### src/rtl/rx_core_pkg.sv
// rx_core_pkg: shared types and constants for the
// multi-channel receive core control path.
package rx_core_pkg;

  localparam int SAMPLE_W = 16;

  typedef enum logic [1:0] {
    IDLE,
    APPLY,
    SETTLE,
    DONE
  } state_e;

  localparam logic [1:0] MODE_NORMAL = 2'd0;
  localparam logic [1:0] MODE_ADC    = 2'd1;
  localparam logic [1:0] MODE_ZERO   = 2'd2;
  localparam logic [1:0] MODE_HOLD   = 2'd3;

  typedef struct packed {
    logic                ddc;
    logic                duc;
    logic [SAMPLE_W-1:0] data;
  } chan_wr_t;

endpackage

### src/rtl/rx_core_chan_slice.sv
// rx_core_chan_slice: one channel's shadow/active increments,
// settle counter and registered DAC output mux.
module rx_core_chan_slice
  import rx_core_pkg::*;
#(
  parameter int NUMBER_OF_LINE = 8,
  parameter int SETTLE_CYCLES  = 64
) (
  input  logic                                 clock,
  input  logic                                 reset,
  input  chan_wr_t                             wr,
  input  logic                                 apply,
  input  logic [1:0]                           mode,
  input  logic [SAMPLE_W*NUMBER_OF_LINE-1:0]   adc_data,
  input  logic [SAMPLE_W*NUMBER_OF_LINE-1:0]   chan_data,
  output logic [SAMPLE_W-1:0]                  ddc_inc,
  output logic [SAMPLE_W-1:0]                  duc_inc,
  output logic                                 dirty,
  output logic                                 settle_last,
  output logic [SAMPLE_W*NUMBER_OF_LINE-1:0]   dac_data
);

  localparam int DW = SAMPLE_W * NUMBER_OF_LINE;
  localparam logic [15:0] SETTLE_LD = 16'(SETTLE_CYCLES);

  logic [SAMPLE_W-1:0] ddc_sh_q, ddc_sh_d;
  logic [SAMPLE_W-1:0] duc_sh_q, duc_sh_d;
  logic [SAMPLE_W-1:0] ddc_act_q, ddc_act_d;
  logic [SAMPLE_W-1:0] duc_act_q, duc_act_d;
  logic                dirty_q, dirty_d;
  logic [15:0]         cnt_q, cnt_d;
  logic [DW-1:0]       dac_q, dac_d;
  logic                blank;

  assign blank       = (cnt_q != 16'd0);
  assign settle_last = (cnt_q <= 16'd1);
  assign ddc_inc     = ddc_act_q;
  assign duc_inc     = duc_act_q;
  assign dirty       = dirty_q;
  assign dac_data    = dac_q;

  always_comb begin
    ddc_sh_d  = ddc_sh_q;
    duc_sh_d  = duc_sh_q;
    ddc_act_d = ddc_act_q;
    duc_act_d = duc_act_q;
    dirty_d   = dirty_q;
    cnt_d     = cnt_q;
    if (blank) begin
      cnt_d = cnt_q - 16'd1;
    end
    if (apply && dirty_q) begin
      ddc_act_d = ddc_sh_q;
      duc_act_d = duc_sh_q;
      dirty_d   = 1'b0;
      cnt_d     = SETTLE_LD;
    end
    // writes only land while idle, never alongside apply
    if (wr.ddc) begin
      ddc_sh_d = wr.data;
      dirty_d  = 1'b1;
    end
    if (wr.duc) begin
      duc_sh_d = wr.data;
      dirty_d  = 1'b1;
    end
  end

  always_comb begin
    dac_d = dac_q;
    unique case (1'b1)
      (mode == MODE_NORMAL): dac_d = blank ? '0 : chan_data;
      (mode == MODE_ADC):    dac_d = adc_data;
      (mode == MODE_ZERO):   dac_d = '0;
      (mode == MODE_HOLD):   dac_d = dac_q;
    endcase
  end

  always_ff @(posedge clock) begin
    if (reset) begin
      ddc_sh_q  <= '0;
      duc_sh_q  <= '0;
      ddc_act_q <= '0;
      duc_act_q <= '0;
      dirty_q   <= 1'b0;
      cnt_q     <= '0;
      dac_q     <= '0;
    end else begin
      ddc_sh_q  <= ddc_sh_d;
      duc_sh_q  <= duc_sh_d;
      ddc_act_q <= ddc_act_d;
      duc_act_q <= duc_act_d;
      dirty_q   <= dirty_d;
      cnt_q     <= cnt_d;
      dac_q     <= dac_d;
    end
  end

endmodule

### src/rtl/rx_core_mc.sv
// rx_core_mc: config decode, commit FSM and per-channel
// slices for the multi-channel receive core.
module rx_core_mc
  import rx_core_pkg::*;
#(
  parameter int NUMBER_OF_LINE = 8,
  parameter int NUM_CHANNELS   = 3,
  parameter int SETTLE_CYCLES  = 64
) (
  input  logic                    clock,
  input  logic                    reset,
  input  logic                    cfg_valid,
  output logic                    cfg_ready,
  input  logic [2:0]              cfg_chan,
  input  logic                    cfg_sel,
  input  logic [15:0]             cfg_data,
  output logic                    cfg_err,
  input  logic                    commit,
  output logic                    commit_done,
  input  logic [2*NUM_CHANNELS-1:0] output_select,
  output logic [16*NUM_CHANNELS-1:0] ddc_phase_inc,
  output logic [16*NUM_CHANNELS-1:0] duc_phase_inc,
  input  logic [16*NUMBER_OF_LINE-1:0] adc_data,
  input  logic [16*NUMBER_OF_LINE*NUM_CHANNELS-1:0] chan_data,
  output logic [16*NUMBER_OF_LINE*NUM_CHANNELS-1:0] dac_data
);

  localparam int DW = SAMPLE_W * NUMBER_OF_LINE;

  state_e state_q, state_d;
  logic   pending_q, pending_d;
  logic   done_q, done_d;
  logic   err_q, err_d;

  logic [NUM_CHANNELS-1:0] dirty;
  logic [NUM_CHANNELS-1:0] settle_last;
  logic apply;
  logic chan_ok;
  logic accept;
  logic wr_ok;

  assign cfg_ready   = !reset && (state_q == IDLE);
  assign cfg_err     = err_q;
  assign commit_done = done_q;
  assign apply       = (state_q == APPLY);
  assign chan_ok     = {29'd0, cfg_chan} < 32'(NUM_CHANNELS);
  assign accept      = cfg_valid && cfg_ready;
  assign wr_ok       = accept && chan_ok;

  always_comb begin
    err_d = err_q;
    if (accept && !chan_ok) begin
      err_d = 1'b1;
    end
  end

  always_comb begin
    state_d   = state_q;
    pending_d = pending_q;
    done_d    = 1'b0;
    unique case (1'b1)
      (state_q == IDLE): begin
        if (commit) state_d = APPLY;
      end
      (state_q == APPLY): begin
        if (commit) pending_d = 1'b1;
        if (|dirty) begin
          state_d = SETTLE;
        end else begin
          state_d = DONE;
          done_d  = 1'b1;
        end
      end
      (state_q == SETTLE): begin
        if (commit) pending_d = 1'b1;
        // every counter reaches zero on this edge
        if (&settle_last) begin
          state_d = DONE;
          done_d  = 1'b1;
        end
      end
      (state_q == DONE): begin
        if (pending_q || commit) begin
          state_d   = APPLY;
          pending_d = 1'b0;
        end else begin
          state_d = IDLE;
        end
      end
    endcase
  end

  always_ff @(posedge clock) begin
    if (reset) begin
      state_q   <= IDLE;
      pending_q <= 1'b0;
      done_q    <= 1'b0;
      err_q     <= 1'b0;
    end else begin
      state_q   <= state_d;
      pending_q <= pending_d;
      done_q    <= done_d;
      err_q     <= err_d;
    end
  end

  for (genvar i = 0; i < NUM_CHANNELS; i++) begin : g_ch
    chan_wr_t wr;
    logic     hit;

    assign hit     = wr_ok && (cfg_chan == 3'(i));
    assign wr.ddc  = hit && !cfg_sel;
    assign wr.duc  = hit && cfg_sel;
    assign wr.data = cfg_data;

    rx_core_chan_slice #(
      .NUMBER_OF_LINE(NUMBER_OF_LINE),
      .SETTLE_CYCLES (SETTLE_CYCLES)
    ) u_slice (
      .clock      (clock),
      .reset      (reset),
      .wr         (wr),
      .apply      (apply),
      .mode       (output_select[2*i +: 2]),
      .adc_data   (adc_data),
      .chan_data  (chan_data[i*DW +: DW]),
      .ddc_inc    (ddc_phase_inc[i*SAMPLE_W +: SAMPLE_W]),
      .duc_inc    (duc_phase_inc[i*SAMPLE_W +: SAMPLE_W]),
      .dirty      (dirty[i]),
      .settle_last(settle_last[i]),
      .dac_data   (dac_data[i*DW +: DW])
    );
  end

endmodule
### config.mk
export PLATFORM = asap7
export DESIGN_NAME = rx_core_mc
export DESIGN_NICKNAME = d
export VERILOG_FILES = /design/src/rtl/rx_core_pkg.sv /design/src/rtl/rx_core_chan_slice.sv /design/src/rtl/rx_core_mc.sv
export SDC_FILE = /design/constraint.sdc
export NUM_CORES = 1
export LEC_CHECK = 0
export BUFFER_PORTS_ARGS = -buffer_cell BUFx3_ASAP7_75t_R
export CAP_MARGIN = 40
export CORE_AREA = 1 1 33.8 34
export CORNER = BC
export DETAILED_ROUTE_END_ITERATION = 10
export DIE_AREA = 0 0 34.8 35
export PLACE_DENSITY = 0.66
export SYNTH_ARGS = -nofsm -noshare
export SYNTH_HDL_FRONTEND = slang
export SYNTH_SLANG_ARGS = --single-unit
### constraint.sdc
# times in ps, capacitances in fF
create_clock -name clock -period 370 [get_ports clock]
set_input_delay 55.5 -clock clock [delete_from_list [all_inputs] [get_ports clock]]
set_output_delay 55.5 -clock clock [all_outputs]
set_load 3 [all_outputs]
==> reports/metrics.yaml, run 1 <==
yosys:
  syn_nets: 4152
  synth-seq-cells: 632
  synthSimpleGateAreaFrac_pct: 23.32
  synthFlopType: "DFFHQNx1"
  ys_types: 31
  synth_xor_xnor_area_share_pct: 0.1100
  synthAdderAreaFrac_pct: 0
  yosysTopAreaCellShare_pct: 42.12
  async_flop_share_pct: 0
  synth_comb_area_leader: "simple AND/OR/NAND/NOR gates"
  synth_area_um2: 437.5
  ys_seq_area_share_pct: 42.12
  syn_inst: 3610
  synth_compound_area_share_pct: 22.58
  yosys-top-cells-area: "DFFHQNx1, NAND2x1, OA211x2"
  synth_top_cell_by_area: "DFFHQNx1"
  yosys_warnings: 1
  syn_area_per_cell_um2: 0.1212
placement:
  portBuffers: 1024
  place_hpwl_mm: 14.21
  place.gp.congestion: 0.6737
  post_dp_cell_area_um2: 518.4
setup_path:
  slowest_stage: "DFFHQNx1"
  crit_type: "reg -> reg"
  slowest_delay_ps: 56
  endpoint_kind: "flip-flop"
  crit_arrival_ps: 354
  critical_path_required_ps: 435
  critPathMaxFanout: 62
  cp-start-kind: "flip-flop"
  path_cells: "AND4x1, AND5x2, BUFx6f, AO21x1, AND4x2"
power:
  power.density_nw_per_um2: 13610
  p_leak_uw: 0.3725
  vdd_drop_max_mv: 10.17
final_layout:
  antenna_cells: 0
  final_area_um2: 552.4
  areaGrowthSynthToFinish_pct: 26.27
  final_cell_mix: "BUFx3, DFFHQNx1, INVx1"
  drive_gt1_share_pct: 40.73
  final_common_cell: "BUFx3"
  nets: 5203
routing:
  detail-route-antenna-nets: 0
  wl_m4_mm: 3.984
  wl_m2_mm: 6.561
  viasPerCell: 8.244
  vias: 41120
  wl_per_cell_um: 3.748
  dr.pass1.iters: 4
  m3_length_mm: 6.981
  drc: 0
  wl_mm: 18.69
  first_iter_violations: 1217
sta:
  slew_viol_final: 0
  timing.slew.headroom_pct: 18.80
  worst_pin_slew_ps: 259.8
  setup-violations-final: 0
  finalCritPeriodShare_pct: 77.86
  max_freq_mhz: 3471
  whs_ps: 5.082
  finalSetupTns_ps: 0
  rsz0062_at_grt: "false"
  hold_viol: 0
  period_needed_ps: 288.1
  skew_ps: 8.732
clocking:
  cts_made_buffers: 36
  post_cts_resized: 0
  htreeDepth: 2
  clock_latency_ps: 78
  path_clk_slew_ps: 20
  cts_sinks: 632
  clockBufferDepth: 3
  clock-root-buffer: "BUFx8"
  cts_tree: "built"
die:
  coreArea_um2: 1069
  die-area_um2: 1218
  rows: 121
  start_util_pct: 40.92
  fp.dieW_um: 34.80
  ios: 1025
  die_y_um: 35
global_routing:
  grtUsageTotal_pct: 17.50
  grt_max_degree: 169
  grt_pass1_wl_mm: 25.10
  grt_pass1_vias: 34110
  grt_overflow: 0
worst_hold_path:
  hp-class: "in -> reg"
flow_run:
  cap_violations: 0
status:
  status: "complete, no violations"
critical path: cells and delay by family, from the launching register on:
family | cells | cell delay (ps)
AND/OR/NAND/NOR | 3 | 114
buffers and inverters | 1 | 20
AO/OA/AOI/OAI | 1 | 27
flip-flops | 1 | 56
path summary, 6_finish.rpt:
check,slack (ps),to,cells past startpoint,startpoint
setup / recovery,82,g_ch[1].u_slice.dac_data[17],5,g_ch[1].u_slice.cnt_q[0]
hold / removal,5,g_ch[1].u_slice.dac_data[115],3,adc_data[115]
setup reg to reg,82,g_ch[1].u_slice.dac_data[17],5,g_ch[1].u_slice.cnt_q[0]
hold reg to reg,34,g_ch[2].u_slice.cnt_q[15],1,g_ch[2].u_slice.cnt_q[15]
metal layers:
layer / vias to the layer above / GRT usage, % / part of all wire (%)
M7: - / 0 / 0
M6: 6 / 0.3544 / 0.27
M5: 20 / 6.155 / 6.0
M4: 772 / 13.75 / 21
M3: 4371 / 27.19 / 37
M2: 21640 / 40.57 / 35
M1: 14320 / - / -
per-stage QoR:
stage | power, uW | std cells | setup WS, ps | utilization, %
final | 7517 | 4988 | 81.90 | 51.67
after global routing | 7652 | 4988 | 79.46 | 51.67
after CTS | 7468 | 4986 | 97.09 | 51.61
after detailed placement | 5396 | 4674 | 102.6 | 48.49
after global placement | 5399 | 4670 | 106.1 | 48.37
after floorplan | 4796 | 3610 | 150.0 | -
Yosys cell counts (all sizes together) (4+ instances only):
library cell    n
AND2           28
AND3          168
AND4          148
AND5           13
AO21          427
AO31            7
AO32          129
AOI21           6
BUF           327
DFFHQN        632
INV           599
NAND2         524
NOR2           14
OA21           18
OA211         331
OA31            7
OAI21          14
OR3           183
OR4            19
OR5             4
registers in the layout (all words and copies together), names as in the netlist:
signal and count:
g_ch.u_slice.ddc_inc 48, g_ch.u_slice.dirty 3, g_ch.u_slice.duc_sh_q 48, g_ch.u_slice.cnt_q 48
cfg_err 1, g_ch.u_slice.ddc_sh_q 48, pending_q 1, commit_done 1
state_q 2, g_ch.u_slice.duc_inc 48, g_ch.u_slice.dac_data 384
repair_timing:
| action | in CTS | in global routing |
|---|---|---|
| hold buffers | 250 | 0 |
| setup buffers | 0 | 0 |
| hold endpoints to repair | 258 | 0 |
logic make-up (layout without fill, tap and decap cells):
kind of cell           after synthesis  in the layout
flip-flops                         632            632
AO/OA/AOI/OAI                      942            942
buffers and inverters              926           2001
XOR/XNOR                             3              3
AND/OR/NAND/NOR                   1107           1107
cell type report:
type                            count  area, um^2
Clock buffer                       54       14.04
Clock inverter                      8       1.123
Fill cell                        5635       516.7
Inverter                          599       26.24
Multi-Input combinational cell   2052       201.8
Sequential cell                   632       184.3
Tap cell                          303       8.835
Timing Repair Buffer             1340       116.1
power breakdown:
| group | internal, uW | total (uW) | switching, uW |
|---|---|---|---|
| registers | 2880 | 3080 | 201 |
| logic | 1070 | 2360 | 1290 |
| clock network | 1080 | 2080 | 1000 |
| total | 5030 | 7520 | 2490 |
No activity file was read; power rests on OpenSTA's default activity.
==> inputs of run 2 (changes only) <==
- ABC_AREA: default -> 1
- CORE_AREA: 1 1 33.8 34 -> 1 1 34.1 34.3
- DIE_AREA: 0 0 34.8 35 -> 0 0 35.1 35.3
- PLACE_DENSITY: 0.66 -> 0.72
- clock period: 370 -> 280 ps (I/O delays scaled with it)
==> run 2 against run 1 <==
Net effect: cell count increased by 31%; clock-buffer cell count up 5; worst setup slack worse by 67 ps; area after synthesis up 15%; utilization grew 11 points; critical endpoint is now g_ch[2].u_slice.dac_data[77]; largest power group is now combinational logic.
==> reports/metrics.yaml, run 2 <==
global_routing:
  grtUsageTotal_pct: 17.01  # -0.49 points
  grt_pass1_vias: 44130  # +29%
  grt_max_degree: 66  # -61%
  grt_overflow: 0  # unchanged
  grt_pass1_wl_mm: 26.08  # +3.9%
routing:
  viasPerCell: 7.348  # -11%
  dr.pass1.iters: 7  # +3
  drc: 0  # unchanged
  m3_length_mm: 8.231  # +18%
  detail-route-antenna-nets: 0  # unchanged
  first_iter_violations: 932  # -23%
  wl_m4_mm: 3.102  # -22%
  wl_mm: 18.17  # -2.8%
  vias: 48190  # +17%
  wl_m2_mm: 5.638  # -14%
  wl_per_cell_um: 2.770  # -26%
die:
  ios: 1025  # unchanged
  rows: 123  # +1.7%
  die-area_um2: 1239  # +1.7%
  coreArea_um2: 1098  # +2.7%
  start_util_pct: 45.68  # +4.8 points
  fp.dieW_um: 35.10  # +0.86%
  die_y_um: 35.30  # +0.86%
clocking:
  cts_tree: "built"
  cts_sinks: 632  # unchanged
  clockBufferDepth: 3  # unchanged
  post-cts-setup-buffers: 0  # unchanged
  cts_made_buffers: 36  # unchanged
  htreeDepth: 2  # unchanged
  cts_hold_buf: 1087  # +330%
  path_clk_slew_ps: 18  # -2 ps
  clock_latency_ps: 81  # +3 ps
  post_cts_resized: 0  # unchanged
  clock-root-buffer: "BUFx8"
sta:
  hold_viol: 0  # unchanged
  finalCritPeriodShare_pct: 94.61  # +17 points
  setup-violations-final: 0  # unchanged
  finalWorstSetupSlack_ps: 15.08  # -66.82 ps
  finalSetupTns_ps: 0  # unchanged
  rsz0062_at_grt: "false"
  period_needed_ps: 264.9  # -23.18 ps
  skew_ps: 8.630  # -0.1022 ps
  worst_pin_slew_ps: 179.1  # -80.78 ps
  timing.slew.headroom_pct: 44.04  # +25 points
  slew_viol_final: 0  # unchanged
  max_freq_mhz: 3775  # +8.7%
final_layout:
  drive_gt1_share_pct: 42.66  # +1.9 points
  final_cell_mix: "BUFx2, BUFx3, INVx1"
  fillers: 5268  # -6.5%
  antenna_cells: 0  # unchanged
  final_common_cell: "BUFx2"
  areaGrowthSynthToFinish_pct: 36.17
  nets: 6764  # +30%
  largest_reg_flops: 384  # unchanged
yosys:
  synth_commonest_cells: "INVx1, AO21x1, DFFHQNx1"
  synth-seq-cells: 632  # unchanged
  synth_area_um2: 501.4  # +15%
  syn_inst: 4285  # +19%
  yosys_warnings: 1  # unchanged
  async_flop_share_pct: 0  # unchanged
  yosysTopAreaCellShare_pct: 36.76  # -5.4 points
  synthFlopType: "DFFHQNx1"
  syn_nets: 4827  # +16%
  synth.most_common_cell: "INVx1"
  ys_seq_area_share_pct: 36.76  # -5.4 points
  syn_area_per_cell_um2: 0.1170  # -3.5%
  ys_types: 35  # +13%
  synth_top_cell_by_area: "DFFHQNx1"
  yosys-top-cells-area: "DFFHQNx1, AO21x1, INVx1"
status:
  status: "complete, no violations"
setup_path:
  regToRegEndpoint: "g_ch[2].u_slice.dac_data[77]"
  critical_path_required_ps: 347  # -88 ps
  endpoint_kind: "flip-flop"
  r2r_slack_ps: 15  # -67 ps
  cp-start-kind: "flip-flop"
  crit_arrival_ps: 332  # -22 ps
  critPathMaxFanout: 65  # +4.8%
  crit_type: "reg -> reg"
  rr_worst_depth: 7  # +2
  r2r_start: "g_ch[2].u_slice.cnt_q[1]"
worst_hold_path:
  hold_path_end: "g_ch[0].u_slice.dac_data[74]"
  hold_depth: 5  # +2
  hp-class: "in -> reg"
  min_from: "adc_data[74]"
power:
  power.density_nw_per_um2: 17470  # +28%
  vdd_drop_max_mv: 10.21  # +0.35%
  p_leak_uw: 0.4173  # +12%
placement:
  place_hpwl_mm: 12.92  # -9.1%
  place.gp.congestion: 0.6304  # -6.4%
  pre_cts_ws_ps: 41.14  # -61.47 ps
  portBuffers: 1024  # unchanged
flow_run:
  cap_violations: 0  # unchanged
## run 2: per-stage QoR
stage	hold WS (ps)	instances	util (%)	power, uW	cell area (um^2)
floorplan	34.91	4285	-	7966	501.4
global placement	36.46	5359	53.08	8740	582.6
detailed placement	36.25	5365	53.26	8762	584.5
CTS	-10.30	6518	61.94	11850	679.8
global route	0.09733	6558	62.20	12180	682.7
finish	1.749	6558	62.20	11930	682.7
## run 2: worst max-delay path, cell delays in order (launching register included)
cell	delay, ps
DFFHQNx1	50
NAND2x2	15
NOR2x2	18
NAND3x2	19
BUFx6f	24
OR4x1	49
AOI21x1	10
BUFx2	14
## run 2: cell type report
class	instances	area [um^2]	area share [%]
inverters	1029	45.21	6.623
flip-flops and latches	632	184.3	26.99
clock buffers	59	14.54	2.129
repair buffers	2289	188.1	27.55
multi-input cells	2234	240.1	35.18
well taps	308	8.981	1.316
clock inverters	7	1.473	0.2157
## run 2: kinds of logic (layout without fill, tap and decap cells)
group           Yosys count  in the layout  synth area share [%]
compound gates         1473           1473                 32.11
xor+xnor                  7              7                0.2239
flops                   632            632                 36.76
simple gates            754            754                 15.48
buf+inv                1419           3384                 15.43
## run 2: how the worst max path moves through the flow
stage | from | endpoint | slack [ps] | cells past startpoint
after detailed placement | g_ch[1].u_slice.cnt_q[0] | g_ch[1].u_slice.dac_data[54] | 41 | 7
after global placement | g_ch[1].u_slice.cnt_q[0] | g_ch[1].u_slice.dac_data[2] | 45 | 8
after CTS | g_ch[1].u_slice.cnt_q[0] | g_ch[1].u_slice.dac_data[27] | 25 | 9
final | g_ch[2].u_slice.cnt_q[1] | g_ch[2].u_slice.dac_data[77] | 15 | 7
after floorplan | reset | cfg_ready | 75 | 5
after global routing | g_ch[2].u_slice.cnt_q[1] | g_ch[2].u_slice.dac_data[76] | 6 | 7
## run 2: layer usage
layer	GRT usage [%]	up-vias	share of wire [%]
M2	35.51	25080	31
M3	32.65	4429	45
M6	0.4046	8	0.26
M7	0.05872	-	0.044
M5	6.297	20	6.3
M1	-	17830	-
M4	9.059	822	17
## run 2: power by group
group          switching, uW  internal (uW)  leakage (uW)
sequential               235           3840         0.103
combinational           3140           1920         0.299
clock                   1330           1470        0.0150
==> inputs of run 3 (changes only) <==
- ABC_AREA: 1 -> default
- CORE_AREA: 1 1 34.1 34.3 -> 1 1 34.5 34.7
- DIE_AREA: 0 0 35.1 35.3 -> 0 0 35.5 35.7
- PLACE_DENSITY: 0.72 -> 0.64
- REMOVE_ABC_BUFFERS: default -> 1
==> run 3 against run 2 <==
Net effect: critical endpoint is now g_ch[0].u_slice.dac_data[76]; highest routed layer is now M6; design area down 11%; hold slack better by 1.2 ps; fmax down 4.9%.
==> reports/metrics.yaml, run 3 (synthesized netlist as in run 1, its figures left out) <==
die:
  rows: 124  # +0.81%
  ios: 1025  # unchanged
  start_util_pct: 39.09  # -6.6 points
  coreArea_um2: 1119  # +2.0%
  fp.dieW_um: 35.50  # +1.1%
  die-area_um2: 1267  # +2.3%
  die_y_um: 35.70  # +1.1%
clocking:
  post-cts-setup-buffers: 0  # unchanged
  cts_sinks: 632  # unchanged
  clock-root-buffer: "BUFx8"
  htreeDepth: 2  # unchanged
  clockBufferDepth: 3  # unchanged
  cts_tree: "built"
  clock_latency_ps: 77  # -4 ps
  path_clk_slew_ps: 21  # +3 ps
  cts_made_buffers: 36  # unchanged
power:
  total_power_uw: 10260  # -14%
  power.density_nw_per_um2: 16960  # -2.9%
  vdd_drop_max_mv: 7.007  # -31%
  p_leak_uw: 0.4058  # -2.7%
sta:
  worst_pin_slew_ps: 282.2  # +103.1 ps
  whs_ps: 2.918  # +1.169 ps
  setup-violations-final: 0  # unchanged
  timing.slew.headroom_pct: 11.81  # -32 points
  hold_viol: 0  # unchanged
  finalCritPeriodShare_pct: 99.48  # +4.9 points
  finalWorstSetupSlack_ps: 1.443  # -13.64 ps
  rsz0062_at_grt: "false"
  max_freq_mhz: 3590  # -4.9%
  period_needed_ps: 278.6  # +13.64 ps
  slew_viol_final: 0  # unchanged
  skew_ps: 7.968  # -0.6616 ps
placement:
  place_hpwl_mm: 14.07  # +8.9%
  portBuffers: 1024  # unchanged
  pre_cts_ws_ps: 26.38  # -14.76 ps
  place.gp.congestion: 0.6502  # +3.1%
  dp.cells: 4730  # -12%
worst_hold_path:
  hp-class: "in -> reg"
routing:
  dr.pass1.iters: 5  # -2
  wl_m2_mm: 6.235  # +11%
  drc: 0  # unchanged
  detail-route-antenna-nets: 0  # unchanged
  wl_per_cell_um: 3.324  # +20%
  m3_length_mm: 8.155  # -0.92%
  first_iter_violations: 1211  # +30%
  viasPerCell: 7.771  # +5.8%
  wl_mm: 19.00  # +4.6%
  wl_m4_mm: 3.595  # +16%
  vias: 44400  # -7.9%
global_routing:
  grt_pass1_vias: 38130  # -14%
  grt_pass1_wl_mm: 26.01  # -0.27%
  grt_overflow: 0  # unchanged
  grtUsageTotal_pct: 17.19  # +0.19 points
  grt_max_degree: 114  # +73%
setup_path:
  crit_arrival_ps: 344  # +12 ps
  critPathMaxFanout: 42  # -35%
  endpoint_kind: "flip-flop"
  critical_path_required_ps: 346  # about the same
  crit_type: "reg -> reg"
  cp-start-kind: "flip-flop"
final_layout:
  final_cell_mix: "BUFx3, BUFx2, DFFHQNx1"
  nets: 5922  # -12%
  drive_gt1_share_pct: 48.62  # +6.0 points
  final_util_pct: 54.07  # -8.1 points
  largest_reg_flops: 384  # unchanged
  fin_cells: 5714  # -13%
  final_common_cell: "BUFx3"
  areaGrowthSynthToFinish_pct: 38.31
  antenna_cells: 0  # unchanged
status:
  status: "complete, no violations"
flow_run:
  cap_violations: 0  # unchanged
[run 3: cell types whose count changed in the layout (fill, tap and decap cells not counted), sizes merged, moves of 69 or more]
cell,previous run,this run
OA21,203,18
AO21,655,427
INV,1033,607
NAND3,72,3
AOI21,367,6
OA211,19,331
AO32,0,129
AND4,4,148
NAND2,183,524
OR3,0,183
AOI221,128,0
OR4,258,19
OAI21,100,14
BUF,2348,2112
[run 3: worst paths after layout]
kind / start / endpoint / slack (ps) / cells past startpoint
min reg2reg: g_ch[2].u_slice.cnt_q[15] / g_ch[2].u_slice.cnt_q[15] / 34 / 1
min: chan_data[317] / g_ch[2].u_slice.dac_data[61] / 3 / 4
max: g_ch[0].u_slice.cnt_q[13] / g_ch[0].u_slice.dac_data[76] / 1 / 6
max reg2reg: g_ch[0].u_slice.cnt_q[13] / g_ch[0].u_slice.dac_data[76] / 1 / 6
[run 3: report_power, final]
| group | internal [uW] | switching [uW] | total (uW) |
|---|---|---|---|
| sequential | 3800 | 257 | 4060 |
| clock | 1400 | 1280 | 2680 |
| combinational | 1690 | 1830 | 3520 |
[run 3: cell type report]
cell class / instances / area [um^2]
Timing Repair Buffer: 2059 / 169.2
Clock inverter: 8 / 0.5832
Fill cell: 5860 / 514.0
Inverter: 599 / 26.26
Sequential cell: 632 / 184.3
Tap cell: 311 / 9.069
Multi-Input combinational cell: 2052 / 201.8
Clock buffer: 53 / 13.92
[run 3: repair_timing]
action,4_1_cts,5_1_grt
setup endpoints to repair,0,2
hold endpoints to repair,411,0
hold buffers,922,0
gates resized for setup,0,1
[run 3: through the flow]
| step | setup TNS, ps | area [um^2] |
|---|---|---|
| finish | 0 | 605.1 |
| global route | 0 | 605.1 |
| CTS | 0 | 604.8 |
| detailed placement | 0 | 523.1 |
| global placement | 0 | 523.1 |
| floorplan | -492359 | 411.8 |
[run 3: layer usage]
layer  global-route usage, %  part of all wire [%]  vias to the layer above
M6                         0                 0.063                        0
M1                         -                     -                    15750
M4                     9.293                    19                      769
M5                     4.939                   5.2                        8
M3                     31.65                    43                     4800
M7                         0                     0                        -
M2                     38.81                    33                    23070
[run 3: worst max-delay path: stages, from the launching register on]
cell and delay [ps]:
DFFHQNx1 52, AND4x1 40, AND3x2 39, BUFx6f 21, AO32x1 29, BUFx2 16, OA211x2 18
